<file path="src/rtl/rom_ctrl_scan_reader.sv">
// ROM scan reader: walks every ROM word once after start. Data words stream to
// KMAC through a one-entry buffer; the top NumDigestWords words are captured as
// the expected digest, then a one-cycle pulse starts the digest comparator.

package rom_ctrl_scan_reader_pkg;
  // Sparse state encoding, pairwise Hamming distance >= 3, Idle is all-zero.
  typedef enum logic [4:0] {
    StIdle       = 5'b00000,
    StReadData   = 5'b00111,
    StReadDigest = 5'b11001,
    StDone       = 5'b11110
  } state_e;
endpackage

module rom_ctrl_scan_reader
  import rom_ctrl_scan_reader_pkg::*;
#(
  parameter int unsigned RomDepth       = 16,
  parameter int unsigned NumDigestWords = 8,
  parameter int unsigned DataWidth      = 32,
  localparam int unsigned AW = (RomDepth > 1) ? $clog2(RomDepth) : 1
) (
  input  logic                         clk_i,
  input  logic                         rst_ni,
  input  logic                         start_i,
  output logic                         rom_req_o,
  output logic [AW-1:0]                rom_addr_o,
  input  logic [DataWidth-1:0]         rom_rdata_i,
  output logic                         kmac_valid_o,
  output logic [DataWidth-1:0]         kmac_data_o,
  output logic                         kmac_last_o,
  input  logic                         kmac_ready_i,
  output logic [NumDigestWords*32-1:0] exp_digest_o,
  output logic                         cmp_start_o,
  output logic                         done_o,
  output logic                         alert_o,
  output logic [4:0]                   dbg_state_o
);

  localparam int unsigned  DataBase     = RomDepth - NumDigestWords;
  localparam logic [AW-1:0] DataBaseAddr = AW'(DataBase);
  localparam logic [AW-1:0] LastDataAddr = AW'(DataBase - 1);
  localparam logic [AW-1:0] LastAddr     = AW'(RomDepth - 1);

  // KMAC handshake: a word transfers in any cycle where kmac_valid_o and
  // kmac_ready_i are both high. Once kmac_valid_o rises it stays high and
  // kmac_data_o/kmac_last_o stay stable until that transfer happens.

  state_e                      state_q, state_d;
  logic [AW-1:0]               addr_q, addr_d;
  logic [AW-1:0]               addr_shadow_q, addr_shadow_d;
  logic                        req_prev_q, req_prev_d;
  logic [AW-1:0]               pend_addr_q, pend_addr_d;
  logic                        buf_valid_q, buf_valid_d;
  logic [DataWidth-1:0]        buf_data_q, buf_data_d;
  logic                        buf_last_q, buf_last_d;
  logic                        dig_req_done_q, dig_req_done_d;
  logic [NumDigestWords*32-1:0] digest_q, digest_d;
  logic                        cmp_sent_q, cmp_sent_d;

  logic rom_req;
  logic kmac_valid;
  logic kmac_fire;
  logic state_invalid;
  logic done;
  logic cnt_err;

  // Next-state, datapath updates and request generation.
  always_comb begin
    state_d        = state_q;
    addr_d         = addr_q;
    addr_shadow_d  = addr_shadow_q;
    req_prev_d     = 1'b0;
    pend_addr_d    = pend_addr_q;
    buf_valid_d    = buf_valid_q;
    buf_data_d     = buf_data_q;
    buf_last_d     = buf_last_q;
    dig_req_done_d = dig_req_done_q;
    digest_d       = digest_q;
    cmp_sent_d     = cmp_sent_q;
    rom_req        = 1'b0;
    kmac_valid     = 1'b0;
    kmac_fire      = 1'b0;
    state_invalid  = 1'b0;
    done           = 1'b0;

    unique case (state_q)
      StIdle: begin
        if (start_i) state_d = StReadData;
      end
      StReadData: begin
        kmac_valid = buf_valid_q;
        kmac_fire  = buf_valid_q && kmac_ready_i;
        // At most one read in flight, and only when its data has a free slot.
        rom_req    = !req_prev_q && (!buf_valid_q || kmac_fire) &&
                     (addr_q < DataBaseAddr);
        if (kmac_fire) begin
          buf_valid_d = 1'b0;
          if (buf_last_q) state_d = StReadDigest;
        end
        if (req_prev_q) begin
          buf_valid_d = 1'b1;
          buf_data_d  = rom_rdata_i;
          buf_last_d  = (pend_addr_q == LastDataAddr);
        end
      end
      StReadDigest: begin
        rom_req = !dig_req_done_q;
        for (int i = 0; i < int'(NumDigestWords); i++) begin
          if (req_prev_q && (pend_addr_q == AW'(DataBase + i))) begin
            digest_d[i*32 +: 32] = rom_rdata_i[31:0];
          end
        end
        // The final digest word is captured in this same cycle.
        if (dig_req_done_q) state_d = StDone;
      end
      StDone: begin
        done       = 1'b1;
        cmp_sent_d = 1'b1;
      end
      default: begin
        state_invalid = 1'b1;
      end
    endcase

    if (rom_req) begin
      req_prev_d  = 1'b1;
      pend_addr_d = addr_q;
      // The counter parks on the last address so Done can check it.
      if (addr_q != LastAddr) begin
        addr_d        = addr_q + 1'b1;
        addr_shadow_d = addr_shadow_q + 1'b1;
      end
      if ((state_q == StReadDigest) && (addr_q == LastAddr)) dig_req_done_d = 1'b1;
    end
  end

  // State and datapath registers; reset drops any outstanding ROM read.
  always_ff @(posedge clk_i or negedge rst_ni) begin
    if (!rst_ni) begin
      state_q        <= StIdle;
      addr_q         <= '0;
      addr_shadow_q  <= '0;
      req_prev_q     <= 1'b0;
      pend_addr_q    <= '0;
      buf_valid_q    <= 1'b0;
      buf_data_q     <= '0;
      buf_last_q     <= 1'b0;
      dig_req_done_q <= 1'b0;
      digest_q       <= '0;
      cmp_sent_q     <= 1'b0;
    end else begin
      state_q        <= state_d;
      addr_q         <= addr_d;
      addr_shadow_q  <= addr_shadow_d;
      req_prev_q     <= req_prev_d;
      pend_addr_q    <= pend_addr_d;
      buf_valid_q    <= buf_valid_d;
      buf_data_q     <= buf_data_d;
      buf_last_q     <= buf_last_d;
      dig_req_done_q <= dig_req_done_d;
      digest_q       <= digest_d;
      cmp_sent_q     <= cmp_sent_d;
    end
  end

  // Redundant counter copy: any divergence means the address counter was hit.
  assign cnt_err = (addr_q != addr_shadow_q);

  // Fault indication from state, counter and protocol consistency checks.
  always_comb begin
    alert_o = state_invalid
            | (start_i && (state_q != StIdle))
            | cnt_err
            | ((state_q == StIdle) && (addr_q != '0))
            | ((state_q == StDone) && (addr_q != LastAddr));
  end

  assign rom_req_o    = rom_req;
  assign rom_addr_o   = addr_q;
  assign kmac_valid_o = kmac_valid;
  assign kmac_data_o  = buf_data_q;
  assign kmac_last_o  = kmac_valid && buf_last_q;
  assign exp_digest_o = digest_q;
  assign cmp_start_o  = done && !cmp_sent_q;
  assign done_o       = done;
  assign dbg_state_o  = state_q;

endmodule
</file>
<file path="config.mk">
export PLATFORM = ihp-sg13g2
export DESIGN_NAME = rom_ctrl_scan_reader
export DESIGN_NICKNAME = d
export VERILOG_FILES = /design/src/rtl/rom_ctrl_scan_reader.sv
export SDC_FILE = /design/constraint.sdc
export NUM_CORES = 1
export LEC_CHECK = 0
export BUFFER_PORTS_ARGS = -buffer_cell sg13g2_buf_2
export CELL_PAD_IN_SITES_DETAIL_PLACEMENT = 0
export CELL_PAD_IN_SITES_GLOBAL_PLACEMENT = 1
export CORE_MARGIN = 20
export CORE_UTILIZATION = 40
export DETAILED_ROUTE_END_ITERATION = 12
export PLACE_DENSITY_LB_ADDON = 0.1
export REMOVE_ABC_BUFFERS = 1
export SETUP_SLACK_MARGIN = 0.05
export SYNTH_ARGS = -nofsm -noshare
export SYNTH_HDL_FRONTEND = slang
export SYNTH_SLANG_ARGS = --single-unit
</file>
<file path="constraint.sdc">
create_clock -name clk_i -period 1.25 [get_ports clk_i]
set_input_delay 0.1875 -clock clk_i [delete_from_list [all_inputs] [get_ports clk_i]]
set_output_delay 0.1875 -clock clk_i [all_outputs]
set_load 0.005 [all_outputs]
</file>
; Yosys cells after proc, flatten, opt, wreduce, memory -nomap -nowiden
; Index checks and enable logic that the tools add are counted.
[word_totals]
reg_bits = 310
input_bits = 36
output_inout_bits = 303
elab_cells = 97
[op_classes]
add_sub_neg = 2
order_cmp = 1
n_reduce_logical = 41
bitwise = 4
eq_ne = 19
muxes = 12
[ops]
columns = op, n
row1 = $eq A4 B4 Y1 const B, 9
row2 = $reduce_and A2 Y1, 12
row3 = $mux W5, 4
row4 = $logic_and A1 B1 Y1, 17
row5 = $pmux W5 S3, 1
row6 = $eq A5 B5 Y1 const B, 2
row7 = $add A4 B1 Y4 const B, 2
row8 = $ne A2 B2 Y1 const B, 4
row9 = $mux W1, 6
row10 = $eq A5 B3 Y1 const B, 1
row11 = $logic_not A5 Y1, 1
row12 = $reduce_and A5 Y1, 1
row13 = $reduce_bool A5 Y1, 1
row14 = $eq A4 B3 Y1 const B, 1
row15 = $logic_not A1 Y1, 4
row16 = $lt A4 B4 Y1 const B, 1
row17 = $ne A4 B4 Y1, 1
row18 = $ne A4 B4 Y1 const B, 1
row19 = $or A1 B1 Y1, 4
row20 = $reduce_bool A4 Y1, 1
row21 = $reduce_or A4 Y1, 1
row22 = $reduce_bool A3 Y1, 1
row23 = $pmux W1 S2, 1
row24 = $reduce_bool A2 Y1, 1
row25 = $logic_or A1 B1 Y1, 1

; Logic depth before layout (Yosys ltp)
; Gate-level depths: netlist of the first run.
[logic_depth]
word_depth = 7
ltp_mapped = 8
ltp_nobuf = 4

; Worst setup path after synthesis of the first run
; No wires, ideal clock.
[synth_timing]
kind = flip-flop to flip-flop
start = register state_q[0], in the netlist dbg_state_o[0]
end = register digest_q[10], in the netlist exp_digest_o[10]
synth_period_minus_slack_ns = 1.364
t_arrival_ns = 1.242
path_stages_with_launch = 8
path_buffers = 3
path_slack_ns = -0.114
setup_time_ns = 0.122
t_required_ns = 1.128
cell_sequence = dfrbpq_1 > buf_8 > nor2b_2 > nand3_1 > buf_4 > nor4_2 > buf_8 > mux2_1
[synth_via]
elab_chain_len = 2
[synth_lines]
columns = item, line
row1 = "start, declared", 49  ; state_e state_q, state_d;
row2 = "start signal, assigned", 141  ; state_q <= StIdle;
row3 = "start signal, assigned", 153  ; state_q <= state_d;
row4 = $eq A5 B5 Y1, 87  ; unique case (state_q)
row5 = $reduce_and A2 Y1 (no source line), n/a
row6 = "end signal, assigned", 162  ; digest_q <= digest_d;
row7 = "end, declared", 58  ; logic [NumDigestWords*32-1:0] digest_q, digest_d;
; Every way passes these cells.
; A chain may end at the register's enable or synchronous reset.

; Worst setup path in the final report of the first run
[layout_timing]
start = register state_q[0], in the netlist dbg_state_o[0]
end = register digest_q[131], in the netlist exp_digest_o[131]
; The elaborated chain is that of the path after synthesis.

==> results.ini, run 1 <==
[outcome]
run_status=finished, violations left
violations=negative setup slack

[routing]
detailed_route_via_count=7543
post-route-drc-count=0
detailedRoute.firstIterationViolations=211
drt-wirelength-per-cell_um=40.9
metal4_length_um=270
routed-wl-metal3_um=24900
firstDrtPassIters=4
postRouteWirelength_um=52400
routed_via_density=5.89
wl_metal2_um=27200
ant_nets=0

[worst_setup_path]
critical_path.slowest_cell=sg13g2_dfrbpq_2
cpMostUsedCell=sg13g2_buf_8
worstReg2RegStart=dbg_state_o[0]
crit_path_cell_trace=nor2b_2 > nand3_1 > buf_4 > nor4_2 > buf_2 > buf_8 > buf_8 > mux2_1
criticalPathCategory=flop to flop
cp.arrival_ns=1.46
startpoint_type=flop
critical_path.max_fanout=8
end_kind=flop
crit_path_max_incr_delay_ns=0.19
crit_path_start=dbg_state_o[0]
critPathRequiredTime_ns=1.44

[die]
chipWidth_um=275
initial_cell_density_of_the_core_pct=40.8
die_area_um2=75600
cell_row_count=61
placeableCoreArea_um2=54100
num_io_pins=339
tap-cell-count=0
die_h_um=275

[sta]
tightest_slew_ns=0.257
number_of_max_fanout_violations_in_the_final_report=0
finalHoldViolations=0
period_share_pct=102
largest_clock_skew_in_the_final_design_ns=0.00693
final_max_slew_viol_count=0
max_freq_ghz=0.785
maxSlewHeadroom_pct=89.7
hold-worst-slack_ns=0.0756
final_period_minus_worst_setup_slack_ns=1.27
rsz0062_at_grt=true
layout_setup_ws_ns=-0.0234
setup_viol=15

[worst_hold_path]
worstHoldPathType=input port to flop
hp-start=rom_rdata_i[11]

[synth]
yosys.area_share.simple_pct=2.41
yosysSeqAreaShare_pct=68.4
synth_comb_area_leader=multiplexers
yosys.area_share.xor_xnor_pct=0.592
synth.mux.area_fraction_pct=24.2
syn_area_per_cell_um2=28.9
synth_top_area_cell=sg13g2_dfrbpq_1
dominant_cells_by_area_after_synthesis=sg13g2_dfrbpq_1 68%, sg13g2_mux2_1 24%, sg13g2_buf_1 1.4%
synthesis.area_um2=22100
synth_compound_area_share_pct=0.830
postSynthRegisterBits=308
yosys.cell_types.count=28
postSynthCellCount=763
synth.top_cell.area_share_pct=68.4
ys_warn_count=1

[power_and_ir_drop]
worst_ir_drop_vdd_uv=8080
cellLeakagePower_nw=1820
power.density_cell_area_nw_per_um2=741
post-layout-total-power_mw=21.8
clock_power_share_pct=36.7
power_report.internal_total_mw=18.7
power.share.switching_pct=14.3
switchingPower_mw=3.11
comb_power_share_pct=2.0
power.sequential.fraction_pct=61.3

[clocking]
cts.reportedPaths.clkPinSlew_ns=0.03
clk_root_buffer_cell=sg13g2_buf_8
htreeDepth=3
cts.sink_count=308
numCtsBuffers=48
cts_hold_buffers=0
tritoncts_clock_tree=done
clockBufferDepth=3
clkLatencyLatePin_ns=0.31

[layout]
finalInstanceArea_um2=29400
antenna_diodes=0
layoutNonFillerInstCount=1280
final_core_util_pct=54.3
fill_cells=2722
area.growth.synth_to_final_pct=33.1
fraction_of_layout_cells_with_a_size_suffix_above_1_pct=41.3
finalNetCount=1316

[global_route]
grt_pass1_wl_um=74500
grt_pass1_vias=8527
grt_max_degree=9
antenna_found_initial=0
grt_util_all_layers_pct=8.86
globalRouteOverflowTotal=0

[place]
hpwlAfterDp_um=40700
port-buffer-count=338
numPlacedInstances=1197
dpl_cell_area_um2=26700
finalWeightedCongestion=0.580

[flow_run]
max_cap_violations=0

==> power groups by stage <==
| stage | combinational [mW] | sequential, mW | clock (mW) |
|---|---|---|---|
| finish | 0.427 | 13.3 | 8.00 |
| global route | 0.469 | 13.3 | 8.39 |
| CTS | 0.436 | 13.3 | 8.05 |
| detailed placement | 0.434 | 13.5 | 0 |
| global placement | 0.434 | 13.5 | 0 |
| floorplan | 0.0262 | 13.5 | 0 |
==> cells in the final DEF, fill, tap and decap left out, types with 3 or more instances in the layout <==
cell type	Yosys	layout
sg13g2_nor4_2	3	4
sg13g2_buf_16	0	48
sg13g2_nor3_2	4	5
sg13g2_nand2_1	13	10
sg13g2_o21ai_1	5	5
sg13g2_dfrbpq_2	0	7
sg13g2_buf_1	44	87
sg13g2_mux2_1	295	295
sg13g2_dfrbpq_1	308	301
sg13g2_nand2b_1	4	4
sg13g2_xor2_1	4	4
sg13g2_nand4_1	5	5
sg13g2_a21o_1	3	3
sg13g2_buf_4	2	12
sg13g2_nand3_1	4	4
sg13g2_nand2_2	0	3
sg13g2_inv_1	7	6
sg13g2_buf_2	18	375
sg13g2_a21oi_1	11	10
sg13g2_xnor2_1	5	5
sg13g2_buf_8	10	68
==> registers in the layout, indices dropped and copies added (netlist names) <==
signal	flops
exp_digest_o	256
kmac_data_o	32
addr_shadow_q	4
pend_addr_q	4
rom_addr_o	4
dbg_state_o	3
buf_last_q	1
buf_valid_q	1
cmp_sent_q	1
dig_req_done_q	1
req_prev_q	1
==> cell families after synthesis <==
group,count (synthesis)
multiplexers,295
flip-flops,308
AND/OR/NAND/NOR,51
AO/OA/AOI/OAI,19
XOR/XNOR,9
buffers and inverters,81
==> repair_timing <==
| item | in CTS | in global routing |
|---|---|---|
| resized for setup | 29 | 14 |
| setup endpoints to repair | 184 | 234 |
| setup buffers | 13 | 21 |
| gates cloned | 0 | 0 |
| pin swaps | 9 | 7 |
==> Yosys cell counts <==
cell             count
sg13g2_nand3_1       4
sg13g2_and4_1        1
sg13g2_nand2_1      13
sg13g2_and3_1        2
sg13g2_buf_1        44
sg13g2_nor3_2        4
sg13g2_nor4_1        1
sg13g2_buf_8        10
sg13g2_nor3_1        3
sg13g2_mux2_1      295
sg13g2_or2_1         1
sg13g2_nor2b_2       1
sg13g2_nand2b_1      4
sg13g2_xor2_1        4
sg13g2_or4_1         1
sg13g2_o21ai_1       5
sg13g2_nand4_1       5
sg13g2_nor4_2        3
sg13g2_buf_4         2
sg13g2_dfrbpq_1    308
sg13g2_and2_1        2
sg13g2_a21o_1        3
sg13g2_buf_2        18
sg13g2_nor2_1        4
sg13g2_inv_1         7
sg13g2_xnor2_1       5
sg13g2_a21oi_1      11
sg13g2_nor2b_1       2
==> layout make-up <==
cell class | instances | area, um^2 | share of cell area (%)
sequential | 308 | 15100 | 51.4
multi-input combinational | 374 | 6240 | 21.2
timing repair buffer | 541 | 5960 | 20.3
clock buffer | 49 | 2030 | 6.90
inverter | 7 | 39.9 | 0.136
clock inverter | 1 | 10.9 | 0.0370
==> through the flow <==
stage / setup TNS (ns) / setup WS (ns)
after floorplan: -237.34 / -1.13
after global placement: -0.00187 / -0.00187
after detailed placement: -0.278 / -0.0205
after CTS: -0.286 / -0.0355
after global routing: -7.87 / -0.126
final: -0.144 / -0.0234
==> layer usage <==
| metal | vias to the layer above | track usage, % | share of wire, % |
|---|---|---|---|
| Metal5 | - | 0 | 0 |
| Metal4 | 0 | 0 | 0.52 |
| Metal3 | 26 | 15.4 | 48 |
| Metal2 | 3571 | 20.5 | 52 |
| Metal1 | 3946 | - | - |
==> critical path: cells and delay by family (launching register included) <==
kind                   cells  cell delay, ns
buffers and inverters      4            0.42
AND/OR/NAND/NOR            3            0.37
multiplexers               1            0.16
flip-flops                 1            0.19
==> final timing paths <==
| kind | to | slack (ns) | cells past startpoint |
|---|---|---|---|
| worst max-delay path | exp_digest_o[131] | -0.02 | 8 |
| worst min-delay path | exp_digest_o[235] | 0.08 | 2 |
| worst max register to register | exp_digest_o[131] | -0.02 | 8 |
| worst min register to register | addr_shadow_q[3] | 0.29 | 1 |
| max in group asynchronous | kmac_data_o[16] | 0.55 | 4 |
| min in group asynchronous | exp_digest_o[160] | 0.36 | 2 |
(Power assumes the default switching activity.)
==> inputs of run 2 (changes only) <==
--- a/config.mk
+++ b/config.mk
@@ -9,7 +9,7 @@
 export CELL_PAD_IN_SITES_DETAIL_PLACEMENT = 0
 export CELL_PAD_IN_SITES_GLOBAL_PLACEMENT = 1
 export CORE_MARGIN = 20
-export CORE_UTILIZATION = 40
+export CORE_UTILIZATION = 45
 export DETAILED_ROUTE_END_ITERATION = 12
 export PLACE_DENSITY_LB_ADDON = 0.1
 export REMOVE_ABC_BUFFERS = 1
==> constraint.sdc (replaced) <==
create_clock -name clk_i -period 1.3 [get_ports clk_i]
set_input_delay 0.195 -clock clk_i [delete_from_list [all_inputs] [get_ports clk_i]]
set_output_delay 0.195 -clock clk_i [all_outputs]
set_load 0.005 [all_outputs]
==> run 2 against run 1 <==
  * The run now ends clean
  * Clock skew increased by 0.0043 ns
  * Worst hold slack better by 0.011 ns
  * Combinational power decreased by 10%
  * Sequential share of layout area down 0.81 points
  * Count of clock-buffer cells in the layout unchanged
  * Critical path type is now flop to output port
  * Highest routed layer is now Metal5
==> results.ini, run 2 (synthesized netlist as in run 1, its figures left out) <==
[clocking]
cts.sink_count=308  ; unchanged
tritoncts_clock_tree=done
clockBufferDepth=3  ; unchanged
htreeDepth=3  ; unchanged
cts.reportedPaths.clkPinSlew_ns=0.03  ; about the same
numCtsBuffers=48  ; unchanged
cts_hold_buffers=0  ; unchanged
clk_root_buffer_cell=sg13g2_buf_8
clkLatencyLatePin_ns=0.31  ; about the same

[sta]
finalHoldViolations=0  ; unchanged
max_freq_ghz=0.780
period_share_pct=98.6
final_max_slew_viol_count=0  ; unchanged
maxSlewHeadroom_pct=90.0  ; +0.30 points
largest_clock_skew_in_the_final_design_ns=0.0112  ; +0.00426 ns
layout_setup_ws_ns=0.0183  ; +0.0417 ns
setup_viol=0  ; -15
final_period_minus_worst_setup_slack_ns=1.28
tightest_slew_ns=0.250  ; -0.00761 ns
rsz0062_at_grt=true
number_of_max_fanout_violations_in_the_final_report=0  ; unchanged
hold-worst-slack_ns=0.0868  ; +0.0112 ns

[place]
finalWeightedCongestion=0.597  ; +2.8%
dpl_cell_area_um2=26400  ; -1.1%
hpwlAfterDp_um=39400  ; -3.2%
dp_worst_setup_slack_ns=0.00238  ; +0.0229 ns
port-buffer-count=338  ; unchanged
numPlacedInstances=1183  ; -1.2%

[layout]
layoutNonFillerInstCount=1263  ; -1.3%
finalInstanceArea_um2=29900  ; +1.6%
finalNetCount=1299  ; -1.3%
antenna_diodes=0  ; unchanged
final_cell_mix=366 x sg13g2_buf_2, 301 x sg13g2_dfrbpq_1, 295 x sg13g2_mux2_1
fraction_of_layout_cells_with_a_size_suffix_above_1_pct=40.8  ; -0.55 points
most_common_cell_after_layout_fill_and_taps_aside=sg13g2_buf_2
area.growth.synth_to_final_pct=35.3
largest_register_ffs=256  ; unchanged

[routing]
post-route-drc-count=0  ; unchanged
routed_via_density=6.05  ; +2.7%
detailedRoute.firstIterationViolations=312  ; +48%
drt-wirelength-per-cell_um=40.0  ; -2.3%
ant_nets=0  ; unchanged
firstDrtPassIters=4  ; unchanged
detailed_route_via_count=7643  ; +1.3%
postRouteWirelength_um=50500  ; -3.6%

[worst_setup_path]
cp.arrival_ns=1.09  ; -0.37 ns
worstReg2RegStart=dbg_state_o[0]
critical_path.max_fanout=3  ; -5
critical_path.reg2reg.endpoint=exp_digest_o[53]
end_kind=output port
rr_worst_depth=7  ; -1
criticalPathCategory=flop to output port
critPathRequiredTime_ns=1.11  ; -0.33 ns
startpoint_type=flop
reg2reg_slack_ns=0.03  ; +0.05 ns

[die]
tap-cell-count=0  ; unchanged
chipWidth_um=261  ; -4.9%
initial_cell_density_of_the_core_pct=46.3  ; +5.5 points
num_io_pins=339  ; unchanged
cell_row_count=57  ; -6.6%
die_area_um2=68400  ; -9.5%
placeableCoreArea_um2=47700  ; -12%
die_h_um=261  ; -4.9%

[global_route]
antenna_found_initial=0  ; unchanged
grt_pass1_wl_um=71800  ; -3.5%
grt_pass1_vias=8514  ; -0.15%
grt_max_degree=9  ; unchanged
globalRouteOverflowTotal=0  ; unchanged
grt_util_all_layers_pct=9.41  ; +0.54 points

[flow_run]
max_cap_violations=0  ; unchanged

[worst_hold_path]
worstHoldPathType=input port to flop
whs_endpoint=exp_digest_o[212]
hp-start=rom_rdata_i[20]
min_delay_path_depth=2  ; unchanged

[power_and_ir_drop]
post-layout-total-power_mw=20.9  ; -4.2%
cellLeakagePower_nw=1410  ; -22%
power.density_cell_area_nw_per_um2=699  ; -5.7%
worst_ir_drop_vdd_uv=9700  ; +20%

[outcome]
run_status=complete, no violations

run 2: area by class of cell:
class,count,area (um^2)
Multi-Input combinational cell,374,6240
Inverter,7,38.1
Fill cell,2146,17800
Clock inverter,1,10.9
Clock buffer,49,2030
Sequential cell,308,15100
Timing Repair Buffer,524,6430
run 2: per-stage QoR:
| step | TNS [ns] | utilization [%] |
|---|---|---|
| global route | -3.37 | 62.6 |
| detailed placement | 0 | 55.4 |
| floorplan | -222.84 | - |
| finish | 0 | 62.6 |
| global placement | 0 | 55.4 |
| CTS | 0 | 60.5 |
run 2: how the worst max path moves through the flow:
stage                         startpoint               end  slack (ns)  depth (start not counted)
after floorplan           dbg_state_o[0]   exp_digest_o[0]       -1.08                          4
after global placement    dbg_state_o[0]  exp_digest_o[57]        0.05                          7
after detailed placement  dbg_state_o[0]  exp_digest_o[35]       0.002                          7
after CTS                 dbg_state_o[0]       kmac_last_o       0.001                          6
after global routing      dbg_state_o[0]           alert_o       -0.07                          7
final                     dbg_state_o[0]           alert_o        0.02                          7
run 2: timing repair:
action,in CTS,in global routing
setup buffers,10,21
pin swaps,13,13
setup endpoints to repair,79,229
resized for setup,34,52
hold endpoints to repair,0,0
run 2: routing by layer:
metal   global-route usage [%]  routed length [um]  up-vias
Metal5                       0                  14        -
Metal4                   0.107                 406        6
Metal3                    16.6               24600       52
Metal2                    21.3               25600     3675
Metal1                       -                   -     3910
run 2: worst max-delay path, stage by stage, from the launching register on:
cell,delay [ns]
sg13g2_dfrbpq_2,0.19
sg13g2_nor2b_2,0.09
sg13g2_buf_1,0.07
sg13g2_buf_1,0.10
sg13g2_a21oi_2,0.07
sg13g2_nor2_2,0.04
sg13g2_o21ai_1,0.11
sg13g2_buf_2,0.10
run 2: power by group:
group,internal (mW),total [mW],switching [mW]
sequential,12.8,12.8,0.0206
combinational,0.136,0.384,0.248
clock,4.97,7.65,2.68
total,17.9,20.9,2.95
==> inputs of run 3 (changes only) <==
--- a/config.mk
+++ b/config.mk
@@ -5,11 +5,12 @@
 export SDC_FILE = /design/constraint.sdc
 export NUM_CORES = 1
 export LEC_CHECK = 0
+export ABC_CLOCK_PERIOD_IN_PS = 1650
 export BUFFER_PORTS_ARGS = -buffer_cell sg13g2_buf_2
 export CELL_PAD_IN_SITES_DETAIL_PLACEMENT = 0
 export CELL_PAD_IN_SITES_GLOBAL_PLACEMENT = 1
 export CORE_MARGIN = 20
-export CORE_UTILIZATION = 45
+export CORE_UTILIZATION = 48
 export DETAILED_ROUTE_END_ITERATION = 12
 export PLACE_DENSITY_LB_ADDON = 0.1
 export REMOVE_ABC_BUFFERS = 1
==> constraint.sdc (replaced) <==
create_clock -name clk_i -period 1.65 [get_ports clk_i]
set_input_delay 0.2475 -clock clk_i [delete_from_list [all_inputs] [get_ports clk_i]]
set_output_delay 0.2475 -clock clk_i [all_outputs]
set_load 0.005 [all_outputs]
==> run 3 against run 2 <==
  * Flip-flop and latch count unchanged
  * Highest routed layer is now Metal4
  * Register-to-register slack gained 0.11 ns
  * Sequential power fell by 21%
  * Critical endpoint is now exp_digest_o[22]
==> results.ini, run 3 (synthesized netlist as in run 1, its figures left out) <==
[clocking]
tritoncts_clock_tree=done
htreeDepth=3  ; unchanged
numCtsBuffers=48  ; unchanged
cts.sink_count=308  ; unchanged
clk_root_buffer_cell=sg13g2_buf_8
clockBufferDepth=3  ; unchanged
clkLatencyLatePin_ns=0.31  ; about the same
cts.reportedPaths.clkPinSlew_ns=0.03  ; about the same

[sta]
tightest_slew_ns=0.254  ; +0.00391 ns
number_of_max_fanout_violations_in_the_final_report=0  ; unchanged
setup_viol=0  ; unchanged
max_freq_ghz=0.662
finalHoldViolations=0  ; unchanged
hold-worst-slack_ns=0.138  ; +0.0507 ns
largest_clock_skew_in_the_final_design_ns=0.00858  ; -0.00261 ns
final_max_slew_viol_count=0  ; unchanged
final_period_minus_worst_setup_slack_ns=1.51
period_share_pct=91.6
rsz0062_at_grt=false
maxSlewHeadroom_pct=89.9  ; -0.16 points
tns_ns=0  ; unchanged
layout_setup_ws_ns=0.139  ; +0.120 ns

[power_and_ir_drop]
power.sequential.fraction_pct=61.5  ; about the same
clock_power_share_pct=36.7  ; about the same
switchingPower_mw=2.33  ; -21%
power_report.internal_total_mw=14.1  ; -21%
post-layout-total-power_mw=16.4  ; -21%
worst_ir_drop_vdd_uv=7700  ; -21%
power.density_cell_area_nw_per_um2=591  ; -16%
comb_power_share_pct=1.8  ; about the same
power.share.switching_pct=14.2  ; +0.038 points
cellLeakagePower_nw=1320  ; -6.1%

[worst_setup_path]
worstReg2RegStart=dbg_state_o[0]
end_kind=flop
critPathRequiredTime_ns=1.84  ; +0.73 ns
startpoint_type=flop
criticalPathCategory=flop to flop
critical_path.max_fanout=8  ; +5
cp.arrival_ns=1.70  ; +0.61 ns
rr_worst_depth=7  ; unchanged
crit_path_start=dbg_state_o[0]

[worst_hold_path]
hp-start=rom_rdata_i[27]
worstHoldPathType=input port to flop
min_delay_path_depth=2  ; unchanged

[die]
placeableCoreArea_um2=45300  ; -5.0%
die_h_um=254  ; -2.7%
num_io_pins=339  ; unchanged
initial_cell_density_of_the_core_pct=48.7  ; +2.4 points
tap-cell-count=0  ; unchanged
die_area_um2=64700  ; -5.3%
cell_row_count=56  ; -1.8%
chipWidth_um=254  ; -2.7%

[global_route]
globalRouteOverflowTotal=0  ; unchanged
grt_pass1_vias=8377  ; -1.6%
grt_pass1_wl_um=71200  ; -0.88%
antenna_found_initial=0  ; unchanged
grt_util_all_layers_pct=9.88  ; +0.47 points
grt_max_degree=9  ; unchanged

[place]
port-buffer-count=338  ; unchanged
finalWeightedCongestion=0.584  ; -2.0%
dp_worst_setup_slack_ns=0.0309  ; +0.0285 ns
hpwlAfterDp_um=39400  ; -0.11%

[flow_run]
max_cap_violations=0  ; unchanged

[routing]
ant_nets=0  ; unchanged
drt-wirelength-per-cell_um=40.6  ; +1.5%
post-route-drc-count=0  ; unchanged
detailedRoute.firstIterationViolations=275  ; -12%
postRouteWirelength_um=50100  ; -0.91%
routed_via_density=6.01  ; -0.64%
detailed_route_via_count=7414  ; -3.0%
firstDrtPassIters=4  ; unchanged

[layout]
antenna_diodes=0  ; unchanged
fraction_of_layout_cells_with_a_size_suffix_above_1_pct=37.7  ; -3.1 points
most_common_cell_after_layout_fill_and_taps_aside=sg13g2_buf_2
area.growth.synth_to_final_pct=26.1
final_cell_mix=384 x sg13g2_buf_2, 308 x sg13g2_dfrbpq_1, 295 x sg13g2_mux2_1
largest_register_ffs=256  ; unchanged
finalNetCount=1269  ; -2.3%

[outcome]
run_status=complete, no violations

-- run 3: critical path, cell delays in order, from the launching register on --
cell and delay (ns):
sg13g2_dfrbpq_1 0.21, sg13g2_nor2b_2 0.16, sg13g2_nand3_1 0.12, sg13g2_buf_2 0.17
sg13g2_nor4_2 0.16, sg13g2_buf_2 0.17, sg13g2_buf_1 0.20, sg13g2_mux2_1 0.20
-- run 3: repair_timing --
action | 4_1_cts | 5_1_grt
endpoints found under the hold margin | 0 | 0
endpoints found under the setup margin | 40 | 144
hold buffers | 0 | 0
pin swaps | 2 | 1
setup buffers | 3 | 0
gates cloned | 0 | 0
gates resized for setup | 1 | 19
-- run 3: final timing paths --
path	end	slack, ns
min	exp_digest_o[251]	0.14
max	exp_digest_o[22]	0.14
max in group asynchronous	exp_digest_o[54]	0.88
max reg2reg	exp_digest_o[22]	0.14
min reg2reg	cmp_sent_q	0.29
min in group asynchronous	kmac_data_o[11]	0.30
-- run 3: through the flow --
step / util [%] / instances / area, um^2
floorplan: - / 689 / 21300
global placement: 56.7 / 1180 / 25700
detailed placement: 56.7 / 1180 / 25700
CTS: 61.3 / 1233 / 27800
global route: 61.4 / 1233 / 27800
finish: 61.4 / 1233 / 27800
-- run 3: routing by layer --
layer	wire length [um]	global-route usage (%)	vias to the layer above
Metal2	25700	23.1	3534
Metal1	-	-	3847
Metal3	24100	17.0	33
Metal5	0	0	-
Metal4	261	0	0
-- run 3: cell type report --
type	instances	area (um^2)
Sequential cell	308	15100
Timing Repair Buffer	494	4470
Inverter	7	38.1
Clock inverter	1	10.9
Multi-Input combinational cell	374	6210
Fill cell	2116	17500
Clock buffer	49	2030
-- run 3: power by group through the flow --
stage	registers [mW]	logic, mW	clock network [mW]
floorplan	10.2	0.0199	0
global placement	10.2	0.297	0
detailed placement	10.2	0.300	0
CTS	10.1	0.302	6.06
global route	10.1	0.329	6.30
finish	10.1	0.298	6.03
